===== src/rtl/group_scan_mem_reg_if_p.sv =====
// group_scan_mem_reg_if_p
//   Group-level bridge from the group mux static bus to one group's local
//   SRAM and a bank of NUM_CTR control registers.
//   A request is accepted only while the synchronised scan_id is high.
//   The address is decoded to SRAM or to one control register.
//   A request/ready handshake is then run toward the decoded target,
//   bounded by a completion timeout. The result is returned as a one-cycle
//   static_ready pulse. The bridge then waits for the request to be released.
//
// Ports
//   clk, rst_n             clock, asynchronous active-low reset
//   scan_id                group select (asynchronous, synchronised here)
//   static_wen/ren/addr/wdata   level request, held until static_ready
//   static_rdata/ready/err response (rdata/err hold until the next response)
//   sram_*                 SRAM strobe/address/data and ready
//   ctr_*                  control register strobes, one-hot select, ready
module group_scan_mem_reg_if_p #(
    parameter int DATA_W  = 32,
    parameter int ADDR_W  = 20,
    parameter int SRAM_AW = 11,
    parameter int NUM_CTR = 2,
    parameter int CTR_W   = 17,
    parameter int TIMEOUT = 255
) (
    input  logic                      clk,
    input  logic                      rst_n,
    input  logic                      scan_id,
    input  logic                      static_wen,
    input  logic                      static_ren,
    input  logic [ADDR_W-1:0]         static_addr,
    input  logic [DATA_W-1:0]         static_wdata,
    output logic [DATA_W-1:0]         static_rdata,
    output logic                      static_ready,
    output logic                      static_err,
    output logic                      sram_ren,
    output logic                      sram_wen,
    output logic [SRAM_AW-1:0]        sram_addr,
    output logic [DATA_W-1:0]         sram_wdata,
    input  logic [DATA_W-1:0]         sram_rdata,
    input  logic                      sram_ready,
    output logic                      ctr_ren,
    output logic                      ctr_wen,
    output logic [NUM_CTR-1:0]        ctr_sel,
    output logic [CTR_W-1:0]          ctr_wdata,
    input  logic [NUM_CTR*CTR_W-1:0]  ctr_rdata,
    input  logic                      ctr_ready
);

    localparam int CW = $clog2(TIMEOUT + 1);

    typedef enum logic [2:0] {
        S_IDLE,
        S_ISSUE,
        S_WAIT,
        S_RESP,
        S_DONE
    } state_t;

    state_t              state_q, state_d;
    logic                sync1_q, id_sync_q;
    logic [CW-1:0]       cnt_q, cnt_d;
    logic [SRAM_AW:0]    addr_q, addr_d;
    logic [DATA_W-1:0]   wdata_q, wdata_d;
    logic                wen_q, wen_d;
    logic                ren_q, ren_d;
    logic                sram_ren_q, sram_ren_d;
    logic                sram_wen_q, sram_wen_d;
    logic                ctr_ren_q, ctr_ren_d;
    logic                ctr_wen_q, ctr_wen_d;
    logic [NUM_CTR-1:0]  ctr_sel_q, ctr_sel_d;
    logic [DATA_W-1:0]   rdata_q, rdata_d;
    logic                err_q, err_d;
    logic                ready_q, ready_d;

    // Decode of the captured address
    logic                is_ctr;
    logic [3:0]          idx;
    logic                idx_bad;
    logic                tgt_ready;
    logic [CTR_W-1:0]    ctr_word;
    logic [NUM_CTR-1:0]  ctr_sel_dec;
    logic [DATA_W-1:0]   ctr_ext;

    assign is_ctr    = addr_q[SRAM_AW];
    assign idx       = addr_q[3:0];
    assign idx_bad   = (32'(idx) >= 32'(NUM_CTR));
    assign tgt_ready = is_ctr ? ctr_ready : sram_ready;

    // Address bits above the decode bit do not take part in the access.
    if (ADDR_W > SRAM_AW + 1) begin : g_addr_hi
        logic unused_addr_hi;
        assign unused_addr_hi = ^static_addr[ADDR_W-1:SRAM_AW+1];
    end

    always_comb begin
        ctr_word    = '0;
        ctr_sel_dec = '0;
        for (int unsigned i = 0; i < NUM_CTR; i++) begin
            if (idx == 4'(i)) begin
                ctr_word       = ctr_rdata[i*CTR_W +: CTR_W];
                ctr_sel_dec[i] = 1'b1;
            end
        end
        ctr_ext                = '0;
        ctr_ext[CTR_W-1:0]     = ctr_word;
    end

    // Two-flop synchroniser for the asynchronous group select
    always_ff @(posedge clk or negedge rst_n) begin
        if (!rst_n) begin
            sync1_q   <= 1'b0;
            id_sync_q <= 1'b0;
        end else begin
            sync1_q   <= scan_id;
            id_sync_q <= sync1_q;
        end
    end

    always_ff @(posedge clk or negedge rst_n) begin
        if (!rst_n) begin
            state_q    <= S_IDLE;
            cnt_q      <= '0;
            addr_q     <= '0;
            wdata_q    <= '0;
            wen_q      <= 1'b0;
            ren_q      <= 1'b0;
            sram_ren_q <= 1'b0;
            sram_wen_q <= 1'b0;
            ctr_ren_q  <= 1'b0;
            ctr_wen_q  <= 1'b0;
            ctr_sel_q  <= '0;
            rdata_q    <= '0;
            err_q      <= 1'b0;
            ready_q    <= 1'b0;
        end else begin
            state_q    <= state_d;
            cnt_q      <= cnt_d;
            addr_q     <= addr_d;
            wdata_q    <= wdata_d;
            wen_q      <= wen_d;
            ren_q      <= ren_d;
            sram_ren_q <= sram_ren_d;
            sram_wen_q <= sram_wen_d;
            ctr_ren_q  <= ctr_ren_d;
            ctr_wen_q  <= ctr_wen_d;
            ctr_sel_q  <= ctr_sel_d;
            rdata_q    <= rdata_d;
            err_q      <= err_d;
            ready_q    <= ready_d;
        end
    end

    always_comb begin
        state_d    = state_q;
        cnt_d      = cnt_q;
        addr_d     = addr_q;
        wdata_d    = wdata_q;
        wen_d      = wen_q;
        ren_d      = ren_q;
        sram_ren_d = sram_ren_q;
        sram_wen_d = sram_wen_q;
        ctr_ren_d  = ctr_ren_q;
        ctr_wen_d  = ctr_wen_q;
        ctr_sel_d  = ctr_sel_q;
        rdata_d    = rdata_q;
        err_d      = err_q;
        ready_d    = 1'b0;

        case (state_q)
            S_IDLE: begin
                if (id_sync_q && (static_wen || static_ren)) begin
                    addr_d  = static_addr[SRAM_AW:0];
                    wdata_d = static_wdata;
                    wen_d   = static_wen;
                    ren_d   = static_ren;
                    state_d = S_ISSUE;
                end
            end
            S_ISSUE: begin
                if ((wen_q && ren_q) || (is_ctr && idx_bad)) begin
                    rdata_d = '0;
                    err_d   = 1'b1;
                    state_d = S_RESP;
                end else begin
                    if (is_ctr) begin
                        ctr_ren_d = ren_q;
                        ctr_wen_d = wen_q;
                        ctr_sel_d = ctr_sel_dec;
                    end else begin
                        sram_ren_d = ren_q;
                        sram_wen_d = wen_q;
                    end
                    cnt_d   = '0;
                    state_d = S_WAIT;
                end
            end
            S_WAIT: begin
                // Ready is tested before the limit, so ready on the final
                // allowed cycle still completes successfully.
                if (tgt_ready) begin
                    if (!ren_q) begin
                        rdata_d = '0;
                    end else if (is_ctr) begin
                        rdata_d = ctr_ext;
                    end else begin
                        rdata_d = sram_rdata;
                    end
                    err_d   = 1'b0;
                    state_d = S_RESP;
                end else if (cnt_q == CW'(TIMEOUT - 1)) begin
                    rdata_d = '0;
                    err_d   = 1'b1;
                    state_d = S_RESP;
                end else begin
                    cnt_d = cnt_q + 1'b1;
                end
                if (state_d == S_RESP) begin
                    sram_ren_d = 1'b0;
                    sram_wen_d = 1'b0;
                    ctr_ren_d  = 1'b0;
                    ctr_wen_d  = 1'b0;
                    ctr_sel_d  = '0;
                    cnt_d      = '0;
                end
            end
            S_RESP: begin
                ready_d = 1'b1;
                state_d = S_DONE;
            end
            S_DONE: begin
                // The request is level-held; wait for its release so the
                // same request is not accepted twice.
                if (!static_wen && !static_ren) begin
                    state_d = S_IDLE;
                end
            end
            default: state_d = S_IDLE;
        endcase
    end

    assign static_rdata = rdata_q;
    assign static_err   = err_q;
    assign static_ready = ready_q;
    assign sram_ren     = sram_ren_q;
    assign sram_wen     = sram_wen_q;
    assign sram_addr    = addr_q[SRAM_AW-1:0];
    assign sram_wdata   = wdata_q;
    assign ctr_ren      = ctr_ren_q;
    assign ctr_wen      = ctr_wen_q;
    assign ctr_sel      = ctr_sel_q;
    assign ctr_wdata    = wdata_q[CTR_W-1:0];

endmodule


===== config.mk =====
export PLATFORM = asap7
export DESIGN_NAME = group_scan_mem_reg_if_p
export DESIGN_NICKNAME = d
export VERILOG_FILES = /design/src/rtl/group_scan_mem_reg_if_p.sv
export SDC_FILE = /design/constraint.sdc
export NUM_CORES = 1
export LEC_CHECK = 0
export ABC_AREA = 1
export BUFFER_PORTS_ARGS = -buffer_cell BUFx2_ASAP7_75t_R
export CORE_AREA = 1 1 14.7 14.9
export CORNER = BC
export CTS_CLUSTER_SIZE = 16
export DETAILED_ROUTE_END_ITERATION = 10
export DIE_AREA = 0 0 15.7 15.9
export HOLD_SLACK_MARGIN = 2.0
export PLACE_DENSITY = 0.74
export SLEW_MARGIN = 20
export SYNTH_ARGS = -nofsm -noshare
export SYNTH_HDL_FRONTEND = slang
export SYNTH_SLANG_ARGS = --single-unit
export TNS_END_PERCENT = 20

===== constraint.sdc =====
# times in ps, capacitances in fF
create_clock -name clk -period 220 [get_ports clk]
set_input_delay 33 -clock clk [delete_from_list [all_inputs] [get_ports clk]]
set_output_delay 33 -clock clk [all_outputs]
set_load 2 [all_outputs]

===== asap7_excerpts/config.mk =====
# From asap7/config.mk (excerpt)
# The design's config.mk overrides what is set with ?=.
export DONT_USE_CELLS          = *x1p*_ASAP7* *xp*_ASAP7*
export DONT_USE_CELLS          += SDF* ICG*
export IO_PLACER_H             ?= M4
export IO_PLACER_V             ?= M5
export PLACE_DENSITY ?= 0.60
export MIN_ROUTING_LAYER       ?= M2
export MIN_CLK_ROUTING_LAYER   ?= M4
export MAX_ROUTING_LAYER       ?= M7

===== asap7_excerpts/tech.lef =====
# From asap7/lef/asap7_tech_1x_201209.lef (excerpt)
LAYER M1
  TYPE ROUTING ;
  DIRECTION VERTICAL ;
  PITCH 0.036 ;
  WIDTH 0.018 ;
END M1
LAYER M2
  TYPE ROUTING ;
  DIRECTION HORIZONTAL ;
  WIDTH 0.018 ;
  PITCH 0.045 0.036 ;
END M2
LAYER M3
  TYPE ROUTING ;
  DIRECTION VERTICAL ;
  PITCH 0.036 ;
  WIDTH 0.018 ;
END M3
LAYER M4
  TYPE ROUTING ;
  DIRECTION HORIZONTAL ;
  PITCH 0.048 ;
  WIDTH 0.024 ;
END M4
LAYER M5
  TYPE ROUTING ;
  DIRECTION VERTICAL ;
  PITCH 0.048 ;
  WIDTH 0.024 ;
END M5
LAYER M6
  TYPE ROUTING ;
  DIRECTION HORIZONTAL ;
  PITCH 0.064 ;
  WIDTH 0.032 ;
END M6
LAYER M7
  TYPE ROUTING ;
  DIRECTION VERTICAL ;
  PITCH 0.064 ;
  WIDTH 0.032 ;
  TYPE ROUTING ;
  DIRECTION VERTICAL ;
END M7
# From asap7/lef/asap7sc7p5t_28_R_1x_220121a.lef (excerpt)
SITE asap7sc7p5t
  CLASS CORE ;
  SIZE 0.054 BY 0.270 ;
END asap7sc7p5t

===== asap7_excerpts/setRC.tcl =====
# From asap7/setRC.tcl (excerpt)
# kohm/um and fF/um, for estimates until the routed wires are extracted.
set_layer_rc -layer M2 -resistance 4.62311E-02 -capacitance 1.84542E-01
set_layer_rc -layer M3 -resistance 3.63251E-02 -capacitance 1.53955E-01
set_layer_rc -layer M4 -resistance 2.03083E-02 -capacitance 1.89434E-01
set_layer_rc -layer M5 -resistance 1.93005E-02 -capacitance 1.71593E-01
set_layer_rc -layer M6 -resistance 1.18619E-02 -capacitance 1.76146E-01
set_layer_rc -layer M7 -resistance 1.25311E-02 -capacitance 1.47030E-01
set_wire_rc -signal -resistance 3.23151E-02 -capacitance 1.73323E-01
set_wire_rc -clock -resistance 5.13971E-02 -capacitance 1.44549E-01

===== asap7_excerpts/cells.lib =====
/* An excerpt, not the whole library; the values are those that the flow read. It holds, for a
   selection of cell families, the type with the most instances after synthesis of run 1. Some cells
   of the worst setup path after synthesis of run 1 are included. Some of that path's arcs have
   their delay table, with only the index points near the path's slews and loads. Where several
   tables fit an arc's edges, the slowest sets its delay; tables that set no delay on this path are
   left out. Units and nominal conditions, the same in each file, are given once. Other cells,
   attributes and tables are omitted. */
/* asap7/lib/NLDM/asap7sc7p5t_AO_RVT_FF_nldm_211120.lib.gz */
library (asap7sc7p5t_AO_RVT_FF_nldm_211120) {
  delay_model : table_lookup;
  capacitive_load_unit (1,ff);
  leakage_power_unit : "1pW";
  time_unit : "1ps";
  voltage_unit : "1V";
  input_threshold_pct_fall : 50;
  input_threshold_pct_rise : 50;
  nom_temperature : 0;
  nom_voltage : 0.77;
  output_threshold_pct_fall : 50;
  output_threshold_pct_rise : 50;
  slew_lower_threshold_pct_fall : 10;
  slew_lower_threshold_pct_rise : 10;
  slew_upper_threshold_pct_fall : 90;
  slew_upper_threshold_pct_rise : 90;
  operating_conditions (PVT_0P77V_0C) {
    process : 1;
    temperature : 0;
    voltage : 0.77;
  }
  lu_table_template (delay_template_7x7_x1) {
    variable_1 : input_net_transition;
    variable_2 : total_output_net_capacitance;
  }
  cell (AOI21x1_ASAP7_75t_R) {
    area : 0.11664;
    pin (Y) {
      direction : output;
      function : "(!A1 * !B) + (!A2 * !B)";
      timing () {
        related_pin : "B";
        timing_sense : negative_unate;
        timing_type : combinational;
        when : "(A1 * !A2)";
        cell_rise (delay_template_7x7_x1) {
          index_1 ("10, 20");
          index_2 ("1.44, 2.88, 5.76");
          values ( \
            "10.9626, 14.6989, 22.0752", \
            "13.8547, 17.8818, 25.2913" \
          );
        }
      }
    }
    pin (A1) {
      direction : input;
      capacitance : 1.23979;
      rise_capacitance : 1.22328;
      fall_capacitance : 1.23979;
    }
    pin (A2) {
      direction : input;
      capacitance : 1.08977;
      rise_capacitance : 1.08884;
      fall_capacitance : 1.08977;
    }
    pin (B) {
      direction : input;
      capacitance : 1.24162;
      rise_capacitance : 1.24162;
      fall_capacitance : 1.23913;
    }
  }
}
/* asap7/lib/NLDM/asap7sc7p5t_INVBUF_RVT_FF_nldm_220122.lib.gz */
library (asap7sc7p5t_INVBUF_RVT_FF_nldm_211120) {
  lu_table_template (delay_template_7x7_x1) {
    variable_1 : input_net_transition;
    variable_2 : total_output_net_capacitance;
  }
  cell (BUFx12f_ASAP7_75t_R) {
    area : 0.26244;
    pin (Y) {
      direction : output;
      function : "A";
      timing () {
        related_pin : "A";
        timing_sense : positive_unate;
        timing_type : combinational;
        cell_fall (delay_template_7x7_x1) {
          index_1 ("10, 20");
          index_2 ("5.76, 11.52, 23.04");
          values ( \
            "13.8548, 15.603, 18.5397", \
            "16.8647, 18.6264, 21.5805" \
          );
        }
      }
    }
    pin (A) {
      direction : input;
      capacitance : 2.60175;
      rise_capacitance : 2.60175;
      fall_capacitance : 2.59691;
    }
  }
  cell (INVx1_ASAP7_75t_R) {
    area : 0.04374;
    leakage_power () {
      value : 32.6162;
    }
    pin (Y) {
      direction : output;
      function : "!A";
    }
    pin (A) {
      direction : input;
      capacitance : 0.683716;
      rise_capacitance : 0.683678;
      fall_capacitance : 0.683716;
    }
  }
  cell (INVx4_ASAP7_75t_R) {
    area : 0.08748;
    pin (Y) {
      direction : output;
      function : "!A";
      timing () {
        related_pin : "A";
        timing_sense : negative_unate;
        timing_type : combinational;
        cell_fall (delay_template_7x7_x1) {
          index_1 ("20, 40");
          index_2 ("5.76, 11.52");
          values ( \
            "9.94438, 14.2799", \
            "12.7233, 18.5092" \
          );
        }
      }
    }
    pin (A) {
      direction : input;
      capacitance : 2.5933;
      rise_capacitance : 2.5933;
      fall_capacitance : 2.58961;
    }
  }
}
/* asap7/lib/NLDM/asap7sc7p5t_OA_RVT_FF_nldm_211120.lib.gz */
library (asap7sc7p5t_OA_RVT_FF_nldm_211120) {
  lu_table_template (delay_template_7x7_x1) {
    variable_1 : input_net_transition;
    variable_2 : total_output_net_capacitance;
  }
  cell (OAI21x1_ASAP7_75t_R) {
    area : 0.11664;
    leakage_power () {
      value : 91.5746;
    }
    pin (Y) {
      direction : output;
      function : "(!A1 * !A2) + (!B)";
      timing () {
        related_pin : "A2";
        timing_sense : negative_unate;
        timing_type : combinational;
        cell_rise (delay_template_7x7_x1) {
          index_1 ("5, 10");
          index_2 ("0.72, 1.44");
          values ( \
            "7.62249, 9.5004", \
            "8.79694, 10.7015" \
          );
        }
      }
    }
    pin (A1) {
      direction : input;
      capacitance : 1.23921;
      rise_capacitance : 1.23921;
      fall_capacitance : 1.22492;
    }
    pin (A2) {
      direction : input;
      capacitance : 1.07892;
      rise_capacitance : 1.07761;
      fall_capacitance : 1.07892;
    }
    pin (B) {
      direction : input;
      capacitance : 1.37889;
      rise_capacitance : 1.37827;
      fall_capacitance : 1.37889;
    }
  }
}
/* asap7/lib/NLDM/asap7sc7p5t_SIMPLE_RVT_FF_nldm_211120.lib.gz */
library (asap7sc7p5t_SIMPLE_RVT_FF_nldm_250407) {
  lu_table_template (delay_template_7x7) {
    variable_1 : input_net_transition;
    variable_2 : total_output_net_capacitance;
  }
  cell (NAND2x1_ASAP7_75t_R) {
    area : 0.08748;
    cell_leakage_power : 73.0228;
    leakage_power () {
      value : 73.0228;
    }
    pin (Y) {
      direction : output;
      function : "(!A) + (!B)";
    }
    pin (A) {
      direction : input;
      capacitance : 1.07898;
      rise_capacitance : 1.07898;
      fall_capacitance : 1.04531;
    }
    pin (B) {
      direction : input;
      capacitance : 1.08055;
      rise_capacitance : 1.07894;
      fall_capacitance : 1.08055;
    }
  }
  cell (NAND3x1_ASAP7_75t_R) {
    area : 0.16038;
    pin (Y) {
      direction : output;
      function : "(!A) + (!B) + (!C)";
      timing () {
        related_pin : "B";
        timing_sense : negative_unate;
        timing_type : combinational;
        cell_rise (delay_template_7x7) {
          index_1 ("20, 40, 80");
          index_2 ("5.76, 11.52");
          values ( \
            "28.0145, 43.3992", \
            "34.9429, 50.3349", \
            "46.7316, 64.3232" \
          );
        }
      }
    }
    pin (A) {
      direction : input;
      capacitance : 1.42068;
      rise_capacitance : 1.41627;
      fall_capacitance : 1.42068;
    }
    pin (B) {
      direction : input;
      capacitance : 1.38196;
      rise_capacitance : 1.38196;
      fall_capacitance : 1.33708;
    }
    pin (C) {
      direction : input;
      capacitance : 1.33341;
      rise_capacitance : 1.33341;
      fall_capacitance : 1.28371;
    }
  }
  cell (NOR2x1_ASAP7_75t_R) {
    area : 0.08748;
    pin (Y) {
      direction : output;
      function : "(!A * !B)";
      timing () {
        related_pin : "A";
        timing_sense : negative_unate;
        timing_type : combinational;
        cell_fall (delay_template_7x7) {
          index_1 ("20, 40, 80, 160");
          index_2 ("0.72, 1.44");
          values ( \
            "10.7685, 13.0528", \
            "13.8616, 16.8677", \
            "18.0619, 21.9238", \
            "23.8376, 28.8276" \
          );
        }
      }
    }
    pin (A) {
      direction : input;
      capacitance : 1.08944;
      rise_capacitance : 1.05275;
      fall_capacitance : 1.08944;
    }
    pin (B) {
      direction : input;
      capacitance : 1.10419;
      rise_capacitance : 1.10419;
      fall_capacitance : 1.10223;
    }
  }
}
/* asap7/lib/NLDM/asap7sc7p5t_SEQ_RVT_FF_nldm_220123.lib */
library (asap7sc7p5t_SEQ_RVT_FF_nldm_220123) {
  lu_table_template (delay_template_7x7) {
    variable_1 : input_net_transition;
    variable_2 : total_output_net_capacitance;
  }
  cell (DFFASRHQNx1_ASAP7_75t_R) {
    area : 0.37908;
    leakage_power () {
      value : 190.671;
    }
    pin (QN) {
      direction : output;
      function : "IQN";
      timing () {
        related_pin : "CLK";
        timing_sense : non_unate;
        timing_type : rising_edge;
        cell_fall (delay_template_7x7) {
          index_1 ("5, 10, 20");
          index_2 ("5.76, 11.52, 23.04");
          values ( \
            "56.3899, 71.9257, 99.6584", \
            "57.9249, 73.4601, 101.169", \
            "60.73, 76.2625, 103.966" \
          );
        }
      }
    }
    pin (CLK) {
      direction : input;
      capacitance : 0.503152;
      rise_capacitance : 0.503152;
      fall_capacitance : 0.502958;
    }
    pin (D) {
      direction : input;
      capacitance : 0.623429;
      rise_capacitance : 0.623429;
      fall_capacitance : 0.620511;
    }
    pin (RESETN) {
      direction : input;
      capacitance : 0.802909;
      rise_capacitance : 0.802909;
      fall_capacitance : 0.800303;
    }
    pin (SETN) {
      direction : input;
      capacitance : 1.16446;
      rise_capacitance : 1.16211;
      fall_capacitance : 1.16446;
    }
    ff (IQN,IQNN) {
      clear : "!SETN";
      clocked_on : "CLK";
      next_state : "!D";
      preset : "!RESETN";
    }
  }
}

# Cells and area after synthesis of run 1, for the excerpt's cell types
# cell_type count total_area_um2
set synth_cell_usage {}
lappend synth_cell_usage {INVx1 144 6.299}
lappend synth_cell_usage {OAI21x1 101 11.781}
lappend synth_cell_usage {DFFASRHQNx1 99 37.529}
lappend synth_cell_usage {NAND2x1 73 6.386}
lappend synth_cell_usage {NOR2x1 22 1.925}
lappend synth_cell_usage {AOI21x1 13 1.516}
lappend synth_cell_usage {BUFx12f 3 0.787}
lappend synth_cell_usage {NAND3x1 2 0.321}
lappend synth_cell_usage {INVx4 1 0.087}
lappend synth_cell_usage {{types not in the excerpt (20)} 166 15.878}
lappend synth_cell_usage {{all cells} 624 82.508}

# Cell delays on the worst setup path before layout of run 1
# Ideal clock, no wire load.
dict set report synth_path_start {
  path_kind {flip-flop to flip-flop}
  launch_clock_arrival_ps 0.0
}
# cell_type pins edge_in_out input_slew_ps fanout load_fF arc_delay_ps out_arrival_ps
set synth_arcs {}
lappend synth_arcs {DFFASRHQNx1 CLK->QN rise->fall 0.0 5 7.07 58.4 58.4}
lappend synth_arcs {NAND3x1 B->Y fall->rise 46.4 5 6.72 39.5 97.8}
lappend synth_arcs {NOR2x1 A->Y rise->fall 52.6 1 1.24 17.5 115.4}
lappend synth_arcs {AOI21x1 B->Y fall->rise 19.6 3 4.77 22.6 138.0}
lappend synth_arcs {INVx4 A->Y rise->fall 34.3 5 9.95 15.8 153.9}
lappend synth_arcs {BUFx12f A->Y fall->fall 20.0 10 10.79 18.4 172.2}
lappend synth_arcs {OAI21x1 A2->Y fall->rise 9.3 1 0.62 8.4 180.6}
dict set report synth_path_end {
  arrival_time_ps 180.6
  required_ps 204.7
  path_slack_ps 24.1
}

==> results of run 1 <==
==> cell usage in the layout (no fill, tap or decap), types with 2 or more instances in the layout <==
cell	count
BUFx6f	8
BUFx2	316
TIEHIx1	99
AO22x1	2
BUFx3	18
AND2x2	4
NAND2x1	73
AND3x1	38
NAND3x1	2
NOR2x1	22
AOI21x1	13
NOR3x1	6
AO21x1	19
OA21x2	17
DFFASRHQNx1	99
OAI21x1	101
NOR2x2	2
NAND2x2	2
XNOR2x2	3
INVx3	2
XOR2x2	4
INVx1	144
BUFx4	9
INVx2	5
OAI22x1	4
==> cell families (layout without fill, tap and decap cells) <==
kind of cell           after synthesis  count (layout)
other                                1              99
buffers and inverters              208             507
AND/OR/NAND/NOR                    152             152
flip-flops                          99              99
XOR/XNOR                             7               7
AO/OA/AOI/OAI                      157             157
==> Yosys cell counts <==
cell type    count
AO22x1           2
XNOR2x2          3
OA211x2          1
NOR3x1           6
OAI21x1        101
INVx1          144
INVx2            5
AND2x2           4
BUFx3            9
TIEHIx1          1
AO21x1          19
OAI22x1          4
NAND3x1          2
AND2x4           1
AOI21x1         13
DFFASRHQNx1     99
NAND3x2          1
NOR2x1          22
XOR2x2           4
NAND2x1         73
BUFx12f          3
BUFx2           44
OA21x2          17
NOR2x2           2
INVx4            1
AND3x1          38
OR5x1            1
BUFx6f           2
NAND2x2          2
==> repair_timing <==
action | CTS | global route
setup buffers | 0 | 2
hold buffers | 82 | 18
endpoints found under the hold margin | 68 | 18
setup endpoints to repair | 0 | 18
resized for setup | 0 | 0
==> state kept, by name (all words and copies together), names as in the netlist <==
register	flops
ren_q	1
sram_ren	1
addr_q	12
cnt_q	8
sram_wen	1
ctr_wen	1
id_sync_q	1
static_err	1
static_ready	1
static_rdata	32
sram_wdata	32
ctr_sel	2
state_q	3
wen_q	1
sync1_q	1
ctr_ren	1
==> layer usage <==
layer / up-vias / part of all wire
M4: 94 / 0.15
M2: 3438 / 0.35
M1: 2565 / -
M7: - / 0
M3: 464 / 0.44
M6: 0 / 0
M5: 2 / 0.051
==> tightest hold or removal path, stage by stage <==
cell	delay, ps
BUFx2	11
BUFx2	12
INVx1	7
OAI21x1	6
==> worst min-delay path by stage <==
stage	end	slack (ps)	cells after the start
finish	addr_q[4]$_DFFE_PN0P_	3	4
detailed placement	id_sync_q$_DFF_PN0_	31	1
global route	sram_wdata[17]$_DFFE_PN0P_	2	4
global placement	id_sync_q$_DFF_PN0_	31	1
CTS	sram_wdata[29]$_DFFE_PN0P_	2	4
floorplan	addr_q[0]$_DFFE_PN0P_	16	0
==> power groups by stage <==
stage / Clock (W) / Sequential, W / Combinational, W
after floorplan: 0 / 0.00119 / 0.00181
after global placement: 0 / 0.00120 / 0.00223
after detailed placement: 0 / 0.00120 / 0.00225
after CTS: 0.000410 / 0.00118 / 0.00229
after global routing: 0.000430 / 0.00120 / 0.00242
final: 0.000404 / 0.00118 / 0.00230
==> metrics by stage <==
step           std cells  hold slack [ps]
2_1_floorplan        722             16.1
3_3_place_gp        1006             31.0
3_5_place_dp        1006             31.3
4_1_cts             1103             2.06
5_1_grt             1123             1.52
6_report            1123             3.50
==> cell type report <==
cell class | instances | area (sq um)
tap | 102 | 2.97
fill | 959 | 75.7
sequential | 99 | 37.5
timing repair buffer | 342 | 25.8
clock buffer | 11 | 1.33
clock inverter | 4 | 0.598
multi-input combinational | 316 | 33.2
inverter | 150 | 6.68
tie | 99 | 4.33
==> results.py, run 1 <==
metrics = {
    "timing": {
        "final_hold_viol_count": 0,
        "relSlewSlack": 0.704,
        "finalCriticalPeriod_ps": 216,
        "setup_viol": 0,
        "fin_ws_ps": 4.25,
        "slew_viol_final": 0,
        "timing.fmax_ghz": 4.64,
        "finalClockSkew_ps": 3.52,
        "period_share": 0.981,
        "rsz0062_at_grt": "no",
        "finalSetupTns_ps": 0,
        "tightest_slew_ps": 94.7,
    },
    "grt": {
        "m2_usage": 0.210,
        "grt_pass1_wl_microns": 3080,
        "grt_max_degree": 36,
        "grt_pass1_vias": 6326,
        "grt_usage": 0.0965,
        "busiest_layer": "M2",
        "grt_remaining_overflow": 0,
        "use_m4": 0.0529,
        "use_m3": 0.177,
    },
    "drt": {
        "drt_first_iter_violations": 95,
        "firstDrtPassIters": 2,
        "route.antenna.remaining_nets": 0,
        "wire_per_inst_microns": 1.76,
        "wl_m2_microns": 699,
        "routed-wl-m3_microns": 869,
        "viasPerCell": 5.84,
        "drc": 0,
        "m4_length_microns": 303,
        "vias": 6563,
        "drt_wl_total_microns": 1970,
    },
    "pwr": {
        "p_switching_w": 0.00178,
        "p_seq_frac": 0.304,
        "p_comb_frac": 0.592,
        "internal_power_w": 0.00211,
        "pwr-share-clk": 0.104,
        "swShare": 0.458,
        "leakagePower_nw": 52.8,
        "ir_drop_mv": 13.1,
        "power_w": 0.00389,
        "power_density_nw_per_um2": 34600,
    },
    "floorplanning": {
        "die_y_microns": 15.9,
        "die_w_microns": 15.7,
        "io_pins": 225,
        "core_area_sq_um": 188,
        "initial_core_util": 0.439,
        "design.die.area_sq_um": 250,
        "num_rows": 51,
    },
    "critical_path": {
        "startpoint": "addr_q[11]$_DFFE_PN0P_",
        "crit_family": "compound AO/OA/AOI/OAI gates",
        "reg2reg_to": "static_rdata[13]$_DFFE_PN0P_",
        "crit_top_cell": "OAI21x1",
        "cpMaxStageDelayCell": "DFFASRHQNx1",
        "reg2reg_from": "addr_q[11]$_DFFE_PN0P_",
        "endpoint_kind": "flip-flop",
        "path_cells": "AND2x4, NOR2x2, OAI21x1, AOI21x1, INVx4, OAI21x1",
        "cp_max_fo": 32,
        "cp-endpoint": "static_rdata[13]$_DFFE_PN0P_",
        "r2r_cells": 6,
        "r2r_setup_slack_ps": 4,
        "slowest_delay_ps": 61,
        "crit_cells": 6,
        "critPathLaunchType": "flip-flop",
        "cp_data_required_time_ps": 255,
        "worst-setup-path-type": "reg2reg",
        "arrival_ps": 251,
        "path_buf_inv": 1,
    },
    "cells_and_area": {
        "drive_above_1_share": 0.391,
        "nNetsFinal": 1142,
        "syn_to_final_growth_pct": 36.2,
        "diodes": 0,
        "fin_util": 0.598,
        "fin_area_sq_um": 112,
    },
    "placement": {
        "dp_hpwl_microns": 1430,
        "place_area_sq_um": 103,
        "numPortBuffers": 216,
        "place_ws_ps": 9.18,
        "gp_congestion": 0.589,
    },
    "synth": {
        "synth-simple-area-share": 0.175,
        "synthXorXnorAreaFrac": 0.0136,
        "synth_comb_area_leader": "compound AO/OA/AOI/OAI gates",
        "ys_top_cells_by_area": "DFFASRHQNx1 (45%), OAI21x1 (14%), NAND2x1 (7.7%)",
        "synth_fa_ha_area_frac": 0,
        "syn-cell-area_sq_um": 82.5,
        "synthesis.instances": 624,
        "synth.avg_cell_area_sq_um": 0.132,
        "synth.distinct_cells": 29,
        "seq_area_frac_synth": 0.455,
        "netlist.area_leader.share": 0.455,
        "yosysWarnings": 1,
        "synth-compound-area-share": 0.214,
        "ys_seq_elements": 99,
        "yosysTopAreaCell": "DFFASRHQNx1",
    },
    "clock_network": {
        "cts_htree_levels": 3,
        "cts.sinks": 99,
        "cts_buffers": 9,
        "cts_buffer_depth": 2,
        "clkSlewWorstSetupHoldPaths_ps": 24,
        "cts_tree": "done",
        "clk_latency_ps": 50,
        "cts_root_buf": "BUFx4",
    },
    "job": {
        "timing.max_cap.violations": 0,
    },
    "status": {
        "status": "complete, no violations",
    },
    "min_path": {
        "worstHoldPathType": "in2reg",
        "worstHoldStart": "static_addr[4]",
    },
}
Note: power is estimated with default switching activity, not from simulation.
==> inputs of run 2 (changes only) <==
--- a/config.mk
+++ b/config.mk
@@ -14,6 +14,7 @@
 export DIE_AREA = 0 0 15.7 15.9
 export HOLD_SLACK_MARGIN = 2.0
 export PLACE_DENSITY = 0.74
+export SKIP_CTS_REPAIR_TIMING = 1
 export SLEW_MARGIN = 20
 export SYNTH_ARGS = -nofsm -noshare
 export SYNTH_HDL_FRONTEND = slang
==> constraint.sdc (replaced) <==
# times in ps, capacitances in fF
create_clock -name clk -period 260 [get_ports clk]
set_input_delay 39 -clock clk [delete_from_list [all_inputs] [get_ports clk]]
set_output_delay 39 -clock clk [all_outputs]
set_load 2 [all_outputs]
==> results.py, run 2 (same netlist as run 1, synthesis figures left out) <==
metrics = {
    "floorplanning": {
        "io_pins": 225,
        "die_y_microns": 15.9,
        "initial_core_util": 0.439,
        "die_w_microns": 15.7,
        "core_area_sq_um": 188,
        "num_rows": 51,
        "design.die.area_sq_um": 250,
    },
    "critical_path": {
        "startpoint": "state_q[2]$_DFFE_PN0P_",
        "endpoint_kind": "flip-flop",
        "arrival_ps": 269,
        "r2r_cells": 5,
        "r2r_setup_slack_ps": 36,
        "reg2reg_to": "static_rdata[26]$_DFFE_PN0P_",
        "worst-setup-path-type": "reg2reg",
        "critPathLaunchType": "flip-flop",
        "reg2reg_from": "state_q[2]$_DFFE_PN0P_",
        "cp_data_required_time_ps": 304,
        "cp_max_fo": 15,
        "cp-endpoint": "static_rdata[26]$_DFFE_PN0P_",
    },
    "timing": {
        "setup_viol": 0,
        "rsz0062_at_grt": "no",
        "period_share": 0.863,
        "finalSetupTns_ps": 0,
        "finalCriticalPeriod_ps": 224,
        "final_hold_viol_count": 0,
        "fin_hold_ws_ps": 8.96,
        "relSlewSlack": 0.625,
        "finalClockSkew_ps": 3.43,
        "tightest_slew_ps": 120,
        "timing.fmax_ghz": 4.45,
        "slew_viol_final": 0,
    },
    "drt": {
        "firstDrtPassIters": 2,
        "vias": 6329,
        "viasPerCell": 5.88,
        "route.antenna.remaining_nets": 0,
        "wire_per_inst_microns": 1.73,
        "drt_first_iter_violations": 98,
        "drt_wl_total_microns": 1860,
        "drc": 0,
    },
    "cells_and_area": {
        "layout_commonest_cell": "BUFx2",
        "nNetsFinal": 1095,
        "mostFrequentLayoutCells": "BUFx2 (280), INVx1 (144), OAI21x1 (101)",
        "drive_above_1_share": 0.362,
        "syn_to_final_growth_pct": 31.8,
        "diodes": 0,
        "n_fill_cell": 964,
    },
    "grt": {
        "grt_pass1_vias": 5873,
        "grt_max_degree": 45,
        "grt_pass1_wl_microns": 2860,
        "grt_usage": 0.0901,
        "grt_remaining_overflow": 0,
    },
    "pwr": {
        "p_comb_frac": 0.580,
        "p_seq_frac": 0.315,
        "ir_drop_mv": 9.62,
        "p_switching_w": 0.00150,
        "pwr-share-clk": 0.105,
        "internal_power_w": 0.00173,
        "leakagePower_nw": 49.4,
        "swShare": 0.465,
        "power_density_nw_per_um2": 29700,
    },
    "clock_network": {
        "cts_htree_levels": 3,
        "cts_buffer_depth": 2,
        "cts_tree": "done",
        "cts_root_buf": "BUFx4",
        "cts_buffers": 9,
        "clkSlewWorstSetupHoldPaths_ps": 23,
        "clk_latency_ps": 50,
        "cts.sinks": 99,
    },
    "status": {
        "status": "complete, no violations",
    },
    "placement": {
        "gp_congestion": 0.577,
        "dp_hpwl_microns": 1410,
        "numPortBuffers": 216,
    },
    "job": {
        "timing.max_cap.violations": 0,
    },
    "min_path": {
        "worstHoldPathType": "in2reg",
    },
}
run 2: power groups by stage:
| stage | Combinational (W) | Clock [W] | Sequential (W) |
|---|---|---|---|
| finish | 0.00187 | 0.000339 | 0.00101 |
| global route | 0.00197 | 0.000360 | 0.00103 |
| CTS | 0.00186 | 0.000344 | 0.00102 |
| detailed placement | 0.00185 | 0 | 0.00103 |
| global placement | 0.00184 | 0 | 0.00103 |
| floorplan | 0.00154 | 0 | 0.00101 |
run 2: metrics by stage:
step           power (W)  cell area, sq um  utilization  setup WS [ps]  instances
2_1_floorplan    0.00254              86.8            -           64.1        722
3_3_place_gp     0.00287               102        0.542           41.5        997
3_5_place_dp     0.00289               102        0.542           39.6        997
4_1_cts          0.00322               104        0.553           35.1       1013
5_1_grt          0.00336               109        0.578           25.6       1077
6_report         0.00323               109        0.578           35.5       1077
run 2: how the worst min path moves through the flow:
| stage | cells past startpoint | from | slack [ps] | to |
|---|---|---|---|---|
| floorplan | 0 | rst_n | 22 | addr_q[0]$_DFFE_PN0P_ |
| global placement | 1 | sync1_q$_DFF_PN0_ | 31 | id_sync_q$_DFF_PN0_ |
| detailed placement | 1 | sync1_q$_DFF_PN0_ | 32 | id_sync_q$_DFF_PN0_ |
| finish | 4 | static_wdata[25] | 9 | sram_wdata[25]$_DFFE_PN0P_ |
| global route | 4 | static_addr[1] | 5 | addr_q[1]$_DFFE_PN0P_ |
| CTS | 1 | scan_id | -17 | sync1_q$_DFF_PN0_ |
run 2: layer usage:
layer | up-vias | GRT usage | wire length [microns]
M2 | 3288 | 0.197 | 667
M3 | 474 | 0.155 | 792
M4 | 95 | 0.0588 | 304
M1 | 2472 | - | -
M7 | - | 0 | 0
M6 | 0 | 0 | 0
M5 | 0 | 0.0380 | 98
run 2: cell type report:
cell class,instances,area (sq um),area share
clock buffer,10,1.15,0.0106
clock inverter,6,0.962,0.00885
inverter,150,6.68,0.0614
multi-input combinational,316,33.2,0.305
sequential,99,37.5,0.345
tap,102,2.97,0.0274
tie,99,4.33,0.0398
timing repair buffer,295,21.9,0.201
run 2: worst max-delay path: stages (launching register included):
cell	delay, ps
DFFASRHQNx1	66
NAND3x2	39
NOR2x2	16
AND3x1	52
NAND2x1	25
OAI21x1	11
==> inputs of run 3 (changes only) <==
--- a/config.mk
+++ b/config.mk
@@ -13,7 +13,7 @@
 export DETAILED_ROUTE_END_ITERATION = 10
 export DIE_AREA = 0 0 15.7 15.9
 export HOLD_SLACK_MARGIN = 2.0
-export PLACE_DENSITY = 0.74
+export PLACE_DENSITY = 0.77
 export SKIP_CTS_REPAIR_TIMING = 1
 export SLEW_MARGIN = 20
 export SYNTH_ARGS = -nofsm -noshare
==> constraint.sdc (replaced) <==
# times in ps, capacitances in fF
create_clock -name clk -period 202 [get_ports clk]
set_input_delay 30.3 -clock clk [delete_from_list [all_inputs] [get_ports clk]]
set_output_delay 30.3 -clock clk [all_outputs]
set_load 2 [all_outputs]
==> results.py, run 3 (same netlist as run 1, synthesis figures left out) <==
metrics = {
    "status": {
        "status": "complete, no violations",
    },
    "cells_and_area": {
        "diodes": 0,
        "layout_commonest_cell": "BUFx2",
        "instances_no_fill": 1160,
        "syn_to_final_growth_pct": 39.7,
        "fin_util": 0.613,
        "nNetsFinal": 1178,
        "drive_above_1_share": 0.412,
        "mostFrequentLayoutCells": "BUFx2 (349), INVx1 (144), OAI21x1 (101)",
    },
    "clock_network": {
        "cts_root_buf": "BUFx4",
        "cts_buffers": 9,
        "cts_buffer_depth": 2,
        "cts_htree_levels": 3,
        "clkSlewWorstSetupHoldPaths_ps": 22,
        "cts.sinks": 99,
        "clk_latency_ps": 51,
        "cts_tree": "done",
    },
    "pwr": {
        "swShare": 0.460,
        "ir_drop_mv": 11.3,
        "internal_power_w": 0.00230,
        "pwr-share-clk": 0.093,
        "p_comb_frac": 0.605,
        "p_switching_w": 0.00196,
        "leakagePower_nw": 54.8,
        "p_seq_frac": 0.302,
        "power_density_nw_per_um2": 37000,
    },
    "timing": {
        "tightest_slew_ps": 107,
        "slew_viol_final": 0,
        "fin_hold_ws_ps": 2.75,
        "finalClockSkew_ps": 4.76,
        "timing.fmax_ghz": 5.03,
        "period_share": 0.983,
        "fin_ws_ps": 3.38,
        "finalCriticalPeriod_ps": 199,
        "final_hold_viol_count": 0,
        "rsz0062_at_grt": "yes",
        "setup_viol": 0,
        "relSlewSlack": 0.665,
    },
    "drt": {
        "drt_wl_total_microns": 1990,
        "route.antenna.remaining_nets": 0,
        "drc": 0,
        "viasPerCell": 5.79,
        "vias": 6715,
        "drt_first_iter_violations": 110,
        "firstDrtPassIters": 4,
        "wire_per_inst_microns": 1.72,
    },
    "floorplanning": {
        "die_y_microns": 15.9,
        "die_w_microns": 15.7,
        "initial_core_util": 0.439,
        "io_pins": 225,
        "design.die.area_sq_um": 250,
        "core_area_sq_um": 188,
        "num_rows": 51,
    },
    "critical_path": {
        "cp_max_fo": 43,
        "critPathLaunchType": "flip-flop",
        "r2r_setup_slack_ps": 3,
        "worst-setup-path-type": "reg2reg",
        "slowest_delay_ps": 57,
        "arrival_ps": 243,
        "reg2reg_from": "state_q[0]$_DFFE_PN0P_",
        "crit_family": "simple AND/OR/NAND/NOR gates",
        "endpoint_kind": "flip-flop",
        "cp_data_required_time_ps": 247,
        "r2r_cells": 5,
        "cp-endpoint": "sram_wdata[8]$_DFFE_PN0P_",
        "crit_cells": 5,
        "cpMaxStageDelayCell": "DFFASRHQNx1",
        "reg2reg_to": "sram_wdata[8]$_DFFE_PN0P_",
        "path_buf_inv": 2,
        "startpoint": "state_q[0]$_DFFE_PN0P_",
        "path_cells": "INVx2, OR5x2, BUFx24, NAND2x1, OAI21x1",
    },
    "grt": {
        "grt_usage": 0.0901,
        "grt_remaining_overflow": 0,
        "grt_pass1_vias": 5947,
        "grt_pass1_wl_microns": 2840,
        "grt_max_degree": 44,
    },
    "placement": {
        "place_ws_ps": 10.6,
        "dp_hpwl_microns": 1440,
        "gp_congestion": 0.587,
        "dp.cells": 1012,
        "numPortBuffers": 216,
    },
    "min_path": {
        "worstHoldPathType": "in2reg",
        "min_path_cells": 4,
    },
    "job": {
        "timing.max_cap.violations": 0,
    },
}
## run 3: changes by cell type in the layout (fill, tap and decap cells not counted), sizes merged
cell     previous run  this run
BUF               305       389
CKINVDC             2         1
## run 3: power groups by stage
stage / logic [W] / registers (W) / clock network (W)
floorplan: 0.00198 / 0.00130 / 0
global placement: 0.00247 / 0.00131 / 0
detailed placement: 0.00249 / 0.00132 / 0
CTS: 0.00250 / 0.00130 / 0.000405
global route: 0.00270 / 0.00130 / 0.000423
finish: 0.00258 / 0.00128 / 0.000397
## run 3: how the worst min path moves through the flow
stage                       from                           to  slack (ps)
5_1_grt             ctr_rdata[9]  static_rdata[9]$_DFFE_PN0P_           2
3_5_place_dp   sync1_q$_DFF_PN0_          id_sync_q$_DFF_PN0_          31
2_1_floorplan              rst_n        addr_q[0]$_DFFE_PN0P_          13
6_report            ctr_rdata[3]  static_rdata[3]$_DFFE_PN0P_           3
3_3_place_gp   sync1_q$_DFF_PN0_          id_sync_q$_DFF_PN0_          31
4_1_cts                  scan_id            sync1_q$_DFF_PN0_         -25
## run 3: final cells by class
class	instances	area, sq um
fill	946	72.9
sequential	99	37.5
multi-input combinational	316	33.2
timing repair buffer	378	28.8
inverter	150	6.68
tie	99	4.33
tap	102	2.97
clock buffer	11	1.06
clock inverter	5	0.642
## run 3: stage by stage
step	instance area, sq um	total power, W	TNS [ps]
2_1_floorplan	86.8	0.00328	0
3_3_place_gp	104	0.00378	0
3_5_place_dp	104	0.00381	0
4_1_cts	106	0.00420	0
5_1_grt	115	0.00443	-7.22
6_report	115	0.00426	0
## run 3: worst register-to-register path, delay by kind of cell (launching register included)
kind                   cells  stage delay [ps]
buffers and inverters      2               43
AND/OR/NAND/NOR            2               84
AO/OA/AOI/OAI              1               11
flip-flops                 1               57
## run 3: layer usage
layer / up-vias / global-route usage / part of all wire / wire [microns]
M3: 483 / 0.164 / 0.47 / 927
M7: - / 0 / 0 / 0
M6: 0 / 0 / 0 / 0
M2: 3484 / 0.186 / 0.33 / 648
M1: 2638 / - / - / -
M5: 0 / 0.0420 / 0.058 / 116
M4: 110 / 0.0550 / 0.15 / 300
